### config.mk
export PLATFORM = ihp-sg13g2
export DESIGN_NAME = dvi_video_timing
export DESIGN_NICKNAME = d
export VERILOG_FILES = /design/src/rtl/dvi_video_timing.sv
export SDC_FILE = /design/constraint.sdc
export NUM_CORES = 1
export LEC_CHECK = 0
export ABC_AREA = 1
export BUFFER_PORTS_ARGS = -buffer_cell sg13g2_buf_2
export CELL_PAD_IN_SITES_DETAIL_PLACEMENT = 1
export CELL_PAD_IN_SITES_GLOBAL_PLACEMENT = 1
export CORE_MARGIN = 18
export CORE_UTILIZATION = 35
export CTS_CLUSTER_DIAMETER = 120
export CTS_CLUSTER_SIZE = 7
export DETAILED_ROUTE_END_ITERATION = 7
export GPL_TIMING_DRIVEN = 0
export HOLD_SLACK_MARGIN = 0.05
export PLACE_DENSITY = 0.89
export SYNTH_ARGS = -nofsm -noshare
export SYNTH_HDL_FRONTEND = slang
export SYNTH_SLANG_ARGS = --single-unit
### constraint.sdc
create_clock -name clk -period 1.55 [get_ports clk]
set_clock_uncertainty 0.15 [all_clocks]
set_input_delay 0.31 -clock clk [delete_from_list [all_inputs] [get_ports clk]]
set_output_delay 0.31 -clock clk [all_outputs]
set_load 0.05 [all_outputs]
### src/rtl/dvi_video_timing.sv
// DVI raster timing: counters drive a combinational pixel-fetch request, sync/DE/RGB follow one cycle later.
// Latency: 1 cycle from request to encoder outputs; no backpressure, the pixel source must answer every cycle.
module dvi_video_timing #(
    parameter int H_ACTIVE = 640,
    parameter int H_FP     = 16,
    parameter int H_SYNC   = 96,
    parameter int H_BP     = 48,
    parameter int V_ACTIVE = 480,
    parameter int V_FP     = 10,
    parameter int V_SYNC   = 2,
    parameter int V_BP     = 33,
    parameter bit HS_POL   = 1'b0,
    parameter bit VS_POL   = 1'b0
) (
    input  logic        clk,
    input  logic        reset,
    output logic        req_valid,
    output logic [10:0] req_x,
    output logic [10:0] req_y,
    input  logic [23:0] pix_data,
    output logic        DE,
    output logic        hsync,
    output logic        vsync,
    output logic [7:0]  red,
    output logic [7:0]  green,
    output logic [7:0]  blue,
    output logic        line_start,
    output logic        frame_start
);
    localparam int H_TOTAL = H_ACTIVE + H_FP + H_SYNC + H_BP;
    localparam int V_TOTAL = V_ACTIVE + V_FP + V_SYNC + V_BP;

    localparam logic [10:0] H_ACT   = 11'(H_ACTIVE);
    localparam logic [10:0] V_ACT   = 11'(V_ACTIVE);
    localparam logic [10:0] H_LAST  = 11'(H_TOTAL - 1);
    localparam logic [10:0] V_LAST  = 11'(V_TOTAL - 1);
    localparam logic [10:0] HS_BEG  = 11'(H_ACTIVE + H_FP);
    localparam logic [10:0] HS_END  = 11'(H_ACTIVE + H_FP + H_SYNC);
    localparam logic [10:0] VS_BEG  = 11'(V_ACTIVE + V_FP);
    localparam logic [10:0] VS_END  = 11'(V_ACTIVE + V_FP + V_SYNC);

    logic [10:0] h_cnt;
    logic [10:0] v_cnt;
    logic        hs_on;
    logic        vs_on;

    assign req_valid = (h_cnt < H_ACT) && (v_cnt < V_ACT);
    assign req_x     = h_cnt;
    assign req_y     = v_cnt;

    assign hs_on = (h_cnt >= HS_BEG) && (h_cnt < HS_END);
    assign vs_on = (v_cnt >= VS_BEG) && (v_cnt < VS_END);

    always_ff @(posedge clk or negedge reset) begin
        if (!reset) begin
            h_cnt       <= '0;
            v_cnt       <= '0;
            DE          <= 1'b0;
            hsync       <= ~HS_POL;
            vsync       <= ~VS_POL;
            line_start  <= 1'b0;
            frame_start <= 1'b0;
        end else begin
            if (h_cnt == H_LAST) begin
                h_cnt <= '0;
                v_cnt <= (v_cnt == V_LAST) ? 11'd0 : v_cnt + 11'd1;
            end else begin
                h_cnt <= h_cnt + 11'd1;
            end
            DE          <= req_valid;
            hsync       <= hs_on ? HS_POL : ~HS_POL;
            vsync       <= vs_on ? VS_POL : ~VS_POL;
            line_start  <= (h_cnt == 11'd0);
            frame_start <= (h_cnt == 11'd0) && (v_cnt == 11'd0);
        end
    end

    // The source's registered answer arrives in the same cycle as the registered DE,
    // so gating here keeps RGB aligned with sync and ignores pix_data outside DE.
    assign {red, green, blue} = DE ? pix_data : 24'h0;
endmodule
# == Word-level counts from Yosys, hierarchy flattened ==
# Index checks and enable logic that the tools add are counted.
# Widths: inputs -> output; s select.
# word_totals
inputBits,26
wordCells,28
ff_bits,27
# op_classes
mux,5
n_eq_ne,2
order_cmp,6
n_reduce_logical,6
n_addsub,2
# ops
operator,n
$mux 24,1
$add 11x1->11 const B,2
$eq 11x10->1 const B,2
$logic_not 11->1,2
$lt 11x10->1 const B,2
$lt 11x9->1 const B,2
$mux 11,2
$ge 11x10->1 const B,1
$ge 11x9->1 const B,1
$logic_and 1x1->1,4
$mux 1,2

# == Depth between registers and ports, before layout ==
# Gate-level depths: netlist of run 1.
# logic_depth
ltp_word,3
depth_mapped,7
depth_no_buf,7

# == Worst setup path after synthesis of run 1 ==
# OpenSTA, ideal clock, no wires.
# synth_timing
kind,reg-to-output
start,register v_cnt[9] (netlist: req_y[9])
end,output port req_valid
stages_incl_launch_ff,4
path_slack_ns,0.059
arrival_ns,1.031
t_required_ns,1.090
path_cell_list,dfrbpq_1 > nor2_1 > nand3_1 > nor3_1
# synth_via
elab_chain_len,2
# synth_rtl
element,line,rtl
start: declaration,43,logic [10:0] v_cnt;
start signal: assignment,66,v_cnt <= (v_cnt == V_LAST) ? 11'd0 : v_cnt + 11'd1;
$lt 11x9->1,47,assign req_valid = (h_cnt < H_ACT) && (v_cnt < V_ACT);
$logic_and 1x1->1,47,
end: declaration,17,"output logic req_valid,"
# No other way between the ends.

# == Worst setup path after layout of run 1 ==
# layout_timing
start,register DE
end,output port blue[5]
# layout_via
elab_chain_len,1
# layout_rtl
element,line,rtl
start: declaration,21,"output logic DE,"
start signal: assignment,70,DE <= req_valid;
$mux 24,80,"assign {red, green, blue} = DE ? pix_data : 24'h0;"
end: declaration,26,"output logic [7:0] blue,"
# No other way between the ends.

==> results.txt, run 1 <==
* Run status: finished, final reports clean
* Number of violations of the max-capacitance limit: 0
* Post-layout instance area: 3600 µm²
- Max-fanout violation count: 0
* Vias in the first global route: 1588
- Number of clock sinks seen by CTS: 27
- Post-CTS Hold Buffers: 0
- Net Count, Synth: 225
* Most used flip-flop cell after synthesis: sg13g2_dfrbpq_1
* Seq pwr share: 0.707
- For this design the static power due to leakage is between 200 and 250 nW.
* Flip-flop and latch count after synthesis: 27
* Overall routing resource usage: 0.0632
- Power comes to approximately 1.3 mW.
* Largest net degree at the start of global routing: 9
* Portion of the post-synthesis area used by sequential elements: 0.493
* Power Dens Cells: 363 nW/µm²
- The critical path is of the flop to primary output type.
- Clock-pin slew was measured on the worst setup and hold paths at around 40 ps.
- Part of the cycle the worst path needs: 0.945
- Transition time of the tightest slew-check pin: approximately 240 ps
- For this block, the initial DRC count from the detailed router was 58.
- Worst voltage drop across the vdd grid: between 3 and 4 mV
- For this run, the number of Yosys warnings is 1.
- Kind of end point of the critical path: primary output
- By area the synthesized netlist is led by sg13g2_dfrbpq_1 (49%), sg13g2_nand2_1 (14%), sg13g2_inv_1 (8.9%).
- Post-layout net count: 320
- Final antenna diode count: 0
* Num tapcells: 0
- Startpoint type of the worst setup path: flop
- The floorplan step defined a die boundary enclosing 15300 µm².
- Of the total power, the clock network draws 0.195.
* Commonest cells in the netlist: sg13g2_nand2_1 (53), sg13g2_inv_1 (44), sg13g2_dfrbpq_1 (27)
- The final-report max-slew violation count was 0.
- Longest individual stage delay on the worst path: ~180 ps
- Summed over all nets, the switching power comes to roughly 220 µW.
* Timing-limited maximum frequency: 683 MHz
* I/O Pins: 78
* Number of fillers in the final layout: 570
- Biggest fanout along the worst timing path: 8
- Half-perimeter wire length after detailed placement: 6050 µm
- Data arrival, critical path: between 1000 and 1500 ps
* Routability congestion estimate: 0.610
* Top cell type's share of synthesized area: 0.493
- Vias/cell: 5.06
* Initial Utilization: 0.372
- Summing all placed instances gives a cell area of between 3000 and 4000 µm².
- Fin crit period: between 1000 and 1500 ps
- Synthesized cell area: 2690 µm²
- Synthesis produced a netlist whose cell count is 199.
- Die height: 124 µm
- During placement, the flow inserted port buffers numbering 77.
- The number of antenna violations at the first check in global routing was 0.
- Switching Share: 0.167
* Cell internal power dissipation: 1.09 mW
- Pre-antenna DRT Iters: 4
- Instance count after placement with tap cells included: 285
* Wire length per cell after detailed routing: 24.0 µm
* CTS tree: built
* Worst min-delay path category: flop to flop
* Synth area leader: sg13g2_dfrbpq_1
* Final number of setup-violating endpoints: 0
* Most common cell in the synthesized netlist: sg13g2_nand2_1
* Maximum clock path buffer count: 2
* Detailed-route via count: 1484
- Series of cell instances along the critical path: buf_1 > buf_1 > buf_2 > nand2_1 > inv_1 > buf_2
- Overflow left after global routing: 0
- The final number of hold-violating endpoints is 0.
- Clk root buf: sg13g2_buf_4
- Utilization of the core after routing: 0.499
- TritonCTS Buffers: 5
* Clock insertion delay at the later pin of the skew report: 190 ps
- The count of nets left with antenna violations once routing finished came out at 0.
- Sum Neg Setup Slack: 0 ps
* Number of core rows: 22
- Global-route wire length before repair: between 10000 and 15000 µm
- After synthesis, the mean cell area works out to 13.5 µm².
- For this run, design rule violations remaining after detail routing come to 0.
- Data required, critical path: between 1000 and 1500 ps
* Synth-to-layout area growth: 34.2%
- Headroom to the max-slew limit came out at 0.903.
- The share of total power dissipated in combinational logic is 0.098.
- After synthesis, the netlist uses 19 different library cells.
* H-tree depth: 2
* Total Wirelength: 7040 µm
- Of the cells placed in the final design, the portion with a size suffix greater than 1 is 0.314.
- Final non-filler cell total: 293
- Area of the core region: between 7000 and 8000 µm²
* Horizontal die dimension: 124 µm
* Critical Path Slowest Stage Cell: sg13g2_dfrbpq_1
final timing paths:
kind                       startpoint        to  slack, ps  cells past startpoint
setup / recovery                   DE   blue[5]         80                      6
hold / removal               req_x[0]  req_x[0]        140                      1
setup reg to reg             req_x[0]  req_y[1]        140                      9
hold reg to reg              req_x[0]  req_x[0]        140                      1
max in group asynchronous       reset        DE        690                      3
min in group asynchronous       reset  req_y[8]        470                      3
cells by family (layout without fill, tap and decap cells):
group / after synthesis / in the layout / synth area share
compound gates: 8 / 8 / 0.0270
buf+inv: 48 / 142 / 0.106
flops: 27 / 27 / 0.493
simple gates: 106 / 106 / 0.320
xor+xnor: 10 / 10 / 0.0541
repair_timing:
action                                  in CTS  in global routing
setup buffers                                0                  2
gates resized for setup                      2                 11
pin swaps                                    0                  2
endpoints found under the setup margin       4                 21
cells in the final DEF, fill, tap and decap left out:
cell / n
sg13g2_buf_2: 74
sg13g2_nand2_1: 53
sg13g2_inv_1: 45
sg13g2_dfrbpq_1: 27
sg13g2_nor2_1: 16
sg13g2_nand3_1: 14
sg13g2_buf_4: 11
sg13g2_buf_1: 10
sg13g2_xnor2_1: 9
sg13g2_o21ai_1: 6
sg13g2_nor3_1: 5
sg13g2_nor2b_1: 5
sg13g2_nand4_1: 4
sg13g2_nor4_1: 2
sg13g2_nand2b_1: 2
sg13g2_nor2_2: 2
sg13g2_buf_8: 2
sg13g2_nor3_2: 2
sg13g2_a21oi_1: 2
sg13g2_nand2_2: 1
sg13g2_xor2_1: 1
state kept, by name, indices dropped and copies added, names as in the netlist:
register / count
req_x: 11
req_y: 11
DE: 1
frame_start: 1
hsync: 1
line_start: 1
vsync: 1
stage by stage:
step / hold slack, ps / setup slack, ps
floorplan: 254 / 58.7
detailed placement: 134 / -71.3
global placement: 127 / 286
CTS: 146 / 11.3
global route: 165 / -9.67
finish: 143 / 84.8
area by class of cell:
class / instances / area [µm²] / share of cell area
sequential: 27 / 1320 / 0.367
multi-input combinational: 124 / 1090 / 0.301
timing repair buffer: 88 / 833 / 0.231
inverter: 44 / 240 / 0.0665
clock buffer: 5 / 72.6 / 0.0201
buffer: 4 / 45.4 / 0.0126
clock inverter: 1 / 5.44 / 0.00151
routing by layer:
metal | track usage | routed length, µm | vias up
Metal5 | 0 | 0 | -
Metal4 | 0 | 120 | 0
Metal2 | 0.148 | 3410 | 647
Metal1 | - | - | 815
Metal3 | 0.109 | 3510 | 22
critical path, delay by kind of cell, from the launching register on:
kind | cells | cell delay [ps]
buffers and inverters | 5 | 570
flip-flops | 1 | 180
AND/OR/NAND/NOR | 1 | 60
power by group through the flow:
stage / clock network [mW] / registers [mW] / logic (mW)
detailed placement: 0 / 0.937 / 0.126
finish: 0.255 / 0.925 / 0.128
floorplan: 0 / 0.938 / 0.0666
global placement: 0 / 0.937 / 0.120
CTS: 0.264 / 0.925 / 0.126
global route: 0.290 / 0.923 / 0.136
No activity file was read; power rests on OpenSTA's default activity.
==> run 2: changes to the inputs <==
ABC_AREA = not set   (was 1)
PLACE_DENSITY = 0.87   (was 0.89)
==> run 2 against run 1 <==
Hold slack improved by 7.9 ps. Largest cell class unchanged. Critical endpoint is now green[4]. Die area shrank 3.8%. Clock power grew 3%. Fmax decreased by 0.21%. Flip-flop and latch count unchanged.
==> results.txt, run 2 <==
- Seq pwr share: 0.705
- Placed standard-cell area: 3320 µm²
- Kind of end point of the critical path: primary output
- Flip-flop and latch count after synthesis: 27
* Clock transition at the registers of the reported paths: 50 ps
- Fill cells in the final layout number 517.
* Worst slew margin relative to its limit: 0.859
* Wire length per cell after detailed routing: ~27 µm
- For this run the aggregate overflow at the end of global routing stands at 0.
- Switching Share: 0.168
- Instance count after placement with tap cells included: 234
- For the finished layout, the period the worst path requires is 1470 ps.
- Area of the core region: 7070 µm²
- Hold Crit Depth: 1
- Top cell type's share of synthesized area: 0.520
- Area of the die: ~15000 µm²
- The final number of hold-violating endpoints is 0.
- Final number of setup-violating endpoints: 0
* Number of clock sinks seen by CTS: 27
- Max-slew violations: 0
* Max-fanout violation count: 0
- The tool flagged a number of max-cap violations equal to 0.
- STA classifies the critical path startpoint as a flop.
- Net Switching: approximately 220 µW
- The die is between 100 and 150 µm wide.
- The floorplan step set the die height to 121 µm.
* Power Dens Cells: 377 nW/µm²
- Clk root buf: sg13g2_buf_4
- Entering global routing, the biggest net connects 9 pins.
* Total Wirelength: 6770 µm
- Of the total power, the clock network draws 0.200.
- Portion of the post-synthesis area used by sequential elements: 0.520
* Routability congestion estimate: 0.508
- The clock reaches the later pin of the worst-skew pair after 200 ps.
- Summing internal, switching and leakage power gives 1.31 mW.
- Most used flip-flop cell after synthesis: sg13g2_dfrbpq_1
- The sequential cells in the finished layout cover a total of between 1000 and 1500 µm².
* Smallest hold slack: about 150 ps
- For the pin with the worst max-slew slack, the measured transition is 353 ps.
- After detailed routing, the number of vias per cell comes to roughly 5.4.
- Summing all multi-input logic gate instances after layout gives 1150 µm².
- From synthesis to final layout, the design area changed by 36.7%.
- Data arrival, critical path: between 1000 and 1500 ps
- Cell internal power dissipation: 1.09 mW
- For this run, the detailed router's first-pass iteration total came to 4.
* Post-layout instance area: 3480 µm²
- Sorting the synthesized cells by area gives the leading types as sg13g2_dfrbpq_1 (52%), sg13g2_and2_1 (10%), sg13g2_xnor2_1 (5.1%).
- Residual DRC count: 0
* Commonest cells in the netlist: sg13g2_and2_1 (28), sg13g2_dfrbpq_1 (27), sg13g2_nor2_1 (10)
- TritonCTS built the clock tree.
- Synthesized cell area: 2540 µm²
- Iteration-0 DRC Markers: 53
* Synth area leader: sg13g2_dfrbpq_1
- The routed layout has 1343 vias.
- Most used cells in the layout excluding fill and tap cells: sg13g2_buf_2 (77), sg13g2_and2_1 (28), sg13g2_dfrbpq_1 (23), sg13g2_buf_1 (18)
- Part of the cycle the worst path needs: 0.947
- Number of cells on the worst reg-to-reg path: 6
* Worst voltage drop across the vdd grid: 1.93 mV
- Number of core rows: 22
- Of the total power, combinational logic draws 0.095.
- Leaving out fill and tap cells, the most frequent cell in the layout is sg13g2_buf_2.
* Worst min-delay path category: flop to flop
* Vias in the first global route: between 1000 and 1500
- 0 antenna diodes ended up in the layout.
- H-tree depth: 2
* Maximum clock path buffer count: 2
- Number of antenna violations at the first check in global routing: 0
- Final antenna-violating net count: 0
- For this design the top-level I/O count stands at 78.
- The run finished with clean final reports.
* Number of warnings reported in the yosys synthesis log: 1
- A synthesized cell averages 17.2 µm².
* Final non-filler cell total: 247
- In the global route stage, overall resource usage came out at 0.0619.
- Synthesis produced 148 cells.
- The design received a total of 0 well taps at floorplan.
- The analysis attributes to cell leakage a power of 215 nW.
- For this run, the top clock speed supported by timing is 681 MHz.
- Post-synthesis cell type count: 25
* Initial Utilization: 0.360
- The number of clock buffers added by TritonCTS is 5.
- Once detailed placement completed, the half-perimeter wirelength came to 5470 µm.
- Net Count, Synth: 174
* Post-layout net count: 274
* Most common cell in the synthesized netlist: sg13g2_and2_1
- Global-route wire length before repair: 9790 µm
- Data on the critical path is required at its endpoint by around 1100 ps.
* Type of the worst setup path: flop to primary output
- Layout cell share with drive strength beyond 1: 0.377
- I/O Buffers: 77
- Along the worst path, the maximum fanout reaches 8.
run 2: critical path, cell delays in order, from the launching register on:
cell,delay (ps)
sg13g2_dfrbpq_1,240
sg13g2_buf_1,130
sg13g2_buf_1,170
sg13g2_and2_1,130
sg13g2_buf_2,150
run 2: metal layers:
metal / up-vias / part of all wire / global-route usage / wire (µm)
Metal2: 615 / 0.51 / 0.159 / 3470
Metal3: 2 / 0.49 / 0.0963 / 3290
Metal4: 0 / 0.0010 / 0 / 7
Metal1: 726 / - / - / -
Metal5: - / 0 / 0 / 0
run 2: path summary, 6_finish.rpt:
path / start / to / slack (ps)
setup / recovery: DE / green[4] / 80
hold / removal: req_x[0] / req_x[0] / 150
setup reg to reg: req_x[5] / req_y[7] / 90
hold reg to reg: req_x[0] / req_x[0] / 150
max in group asynchronous: reset / req_y[10] / 680
min in group asynchronous: reset / req_y[9] / 410
run 2: logic make-up after synthesis:
kind of cell,share of synthesized area
buffers and inverters,0.0335
AO/OA/AOI/OAI,0.0421
XOR/XNOR,0.0913
AND/OR/NAND/NOR,0.313
flip-flops,0.520
run 2: power by group through the flow:
stage | clock network, mW | logic, mW | registers, mW
after floorplan | 0 | 0.0671 | 0.938
after global placement | 0 | 0.119 | 0.937
after detailed placement | 0 | 0.124 | 0.937
after CTS | 0.269 | 0.125 | 0.924
after global routing | 0.292 | 0.131 | 0.924
final | 0.262 | 0.125 | 0.926
run 2: what timing repair did:
| item | CTS | global route |
|---|---|---|
| endpoints found under the setup margin | 0 | 6 |
| setup buffers | 0 | 7 |
| gates resized for setup | 0 | 8 |
| hold buffers | 0 | 0 |
run 2: layout make-up:
| type | instances | share of cell area |
|---|---|---|
| Buffer | 4 | 0.0104 |
| Clock buffer | 5 | 0.0209 |
| Clock inverter | 1 | 0.00156 |
| Inverter | 9 | 0.0141 |
| Multi-Input combinational cell | 108 | 0.332 |
| Sequential cell | 27 | 0.382 |
| Timing Repair Buffer | 93 | 0.239 |
run 2: metrics by stage:
step                       util  setup slack (ps)  TNS, ps
after floorplan               -               137        0
after global routing      0.492             -15.6    -45.6
after global placement    0.460               189        0
after detailed placement  0.470              51.0        0
after CTS                 0.481              34.8        0
final                     0.492              81.8        0
==> run 3: changes to the inputs <==
PLACE_DENSITY = 0.81   (was 0.87)
==> run 3 against run 2 <==
Count of clock-buffer cells in the layout unchanged. Cell count shrank 1.6%. Final area shrank 1.5%. Non-clock buffer count shrank 4. First-iteration DRC count is 19% lower. Hold slack improved by 2.7 ps. Critical path depth rose by 2. Worst setup slack gained 20 ps. Largest power group unchanged.
==> results.txt, run 3 (same netlist as run 2, synthesis figures left out) <==
- Final number of setup-violating endpoints: 0
- I/O Buffers: 77
* Overall routing resource usage: 0.0599
* Max-slew violations: 0
- Most common library cell in the layout ignoring fill and taps: sg13g2_buf_2
- Dividing the detail-routed wire length by the instance count gives around 27 µm.
- Total Wirelength: ~6400 µm
- Max-fanout violation count: 0
* Sum Neg Setup Slack: 0 ps
* Final antenna-violating net count: 0
* Worst min-delay path category: flop to flop
* Run status: finished, final reports clean
- Dividing the final minimum period by the clock period gives 0.934.
- The total overflow left after global routing is 0.
* Post-CTS Hold Buffers: 0
- Biggest fanout along the worst timing path: 8
- Clock tree synthesis found a total of 27 sinks.
- Die height: 121 µm
- No sink is reached through more buffers than the 2 on the longest clock path.
- Routed wire length on Metal3: approximately 3200 µm
- CTS tree: built
- The routed design could run at a clock period as short as 1450 ps.
* Vias in the first global route: 1435
- The largest individual stage delay along the critical path comes from the cell sg13g2_dfrbpq_1.
* Pre-antenna DRT Iters: 4
- Longest individual stage delay on the worst path: 250 ps
- The first global-routing pass estimated 9780 µm of wire.
- STA classifies the critical path endpoint as a flop.
- Power Dens Cells: 383 nW/µm²
* Number of core rows: 22
- I/O Pins: 78
* Length of routed Metal4 wiring: 20 µm
* Clock insertion delay at the later pin of the skew report: 190 ps
* Area of the core region: just over 7000 µm²
- The startpoint identified for the worst hold timing path is req_x[0].
- Post-layout net count: 270
- Worst voltage drop across the vdd grid: between 2 and 3 mV
- Static Leak: 220 nW
- Data arrival, critical path: approximately 1400 ps
- Area of the die: 14700 µm²
- Horizontal die dimension: roughly 120 µm
- Counting the fill cells in the layout gives 509.
* Storage cell area: 1330 µm²
* Half-perimeter wire length after detailed placement: 5310 µm
- Routability congestion estimate: 0.485
* Vias/cell: 5.37
- In this run the clock root is driven by a sg13g2_buf_4.
* Number of antenna violations at the first check in global routing: 0
- Timing-limited maximum frequency: 691 MHz
- Headroom to the max-slew limit came out at 0.858.
- Fin. Hold Viols: 0
- Most used cells in the layout excluding fill and tap cells: sg13g2_buf_2 (79), sg13g2_and2_1 (28), sg13g2_dfrbpq_1 (24), sg13g2_buf_1 (13)
- After detailed routing, the wire length on Metal2 is about 3200 µm.
- Final antenna diode count: 0
- After detailed routing, the number of remaining DRC violations is 0.
- Detailed routing inserted a total of ~1300 vias.
- Type of the worst setup path: flop to flop
* Overall power after layout: 1.31 mW
- Series of cell instances along the critical path: nand4_1 > or4_1 > buf_4 > buf_2 > nor3_1 > xor2_1
- TritonCTS Buffers: 5
- Setup repair after global routing missed its margin: no
- In the final layout, the share of cells above drive strength 1 is 0.379.
- The tightest hold path in the finished design has a slack of between 150 and 200 ps.
* Data required, critical path: about 1500 ps
- Multi-input logic area: 1150 µm²
- The area growth from synthesis to layout is 34.7%.
- Across the run, the number of max-cap violations was 0.
* Startpoint type of the worst setup path: flop
- Timing analysis after detailed placement gives a worst setup slack of 30.9 ps.
- Across the placement rows, the number of tap cells is 0.
- At the pin with the least slew margin, the transition time is 355 ps.
- Iteration-0 DRC Markers: between 40 and 50
- Clock transition at the registers of the reported paths: 50 ps
* Worst setup slack after layout: 102 ps
- The initial utilization of the core area, before any placement, comes to 0.360.
* Worst R2R Start: req_x[3]
* Worst setup startpoint: req_x[3]
- Largest net degree at the start of global routing: 9
* H-tree depth: 2
-- run 3: cell count changes in the layout (fill, tap and decap cells not counted), sizes merged --
cell  previous run  this run
buf            102        98
-- run 3: per-layer routing --
metal,share of wire,up-vias,global-route usage
Metal1,-,716,-
Metal2,0.50,584,0.146
Metal3,0.50,6,0.0991
Metal4,0.0031,0,0
Metal5,0,-,0
-- run 3: layout make-up --
| cell class | count | share of cell area |
|---|---|---|
| Multi-Input combinational cell | 108 | 0.335 |
| Inverter | 9 | 0.0143 |
| Buffer | 4 | 0.0106 |
| Sequential cell | 27 | 0.388 |
| Clock buffer | 5 | 0.0212 |
| Clock inverter | 1 | 0.00159 |
| Timing Repair Buffer | 89 | 0.230 |
-- run 3: worst max-delay path, delay by kind of cell (launching register included) --
| kind | cells | cell delay (ps) |
|---|---|---|
| flops | 1 | 250 |
| xor+xnor | 1 | 140 |
| simple gates | 3 | 590 |
| buf+inv | 2 | 210 |
-- run 3: path summary, 6_finish.rpt --
check	end	slack, ps	cells past startpoint
max	req_y[6]	100	6
min	req_x[0]	150	1
max reg2reg	req_y[6]	100	6
min reg2reg	req_x[0]	150	1
max in group asynchronous	req_x[10]	600	3
min in group asynchronous	req_y[9]	320	2
-- run 3: per-stage QoR --
stage	cells	cell area [µm²]	util
after floorplan	148	2550	-
after global placement	225	3250	0.460
after detailed placement	233	3310	0.469
after CTS	239	3390	0.480
after global routing	243	3430	0.485
final	243	3430	0.485
-- run 3: where the power goes --
group / switching, mW / internal (mW)
clock network: 0.142 / 0.121
logic: 0.0788 / 0.0441
registers: 0 / 0.926
-- run 3: what timing repair did --
action	CTS	global route
setup endpoints to repair	0	8
setup buffers	0	4
gates resized for setup	0	5
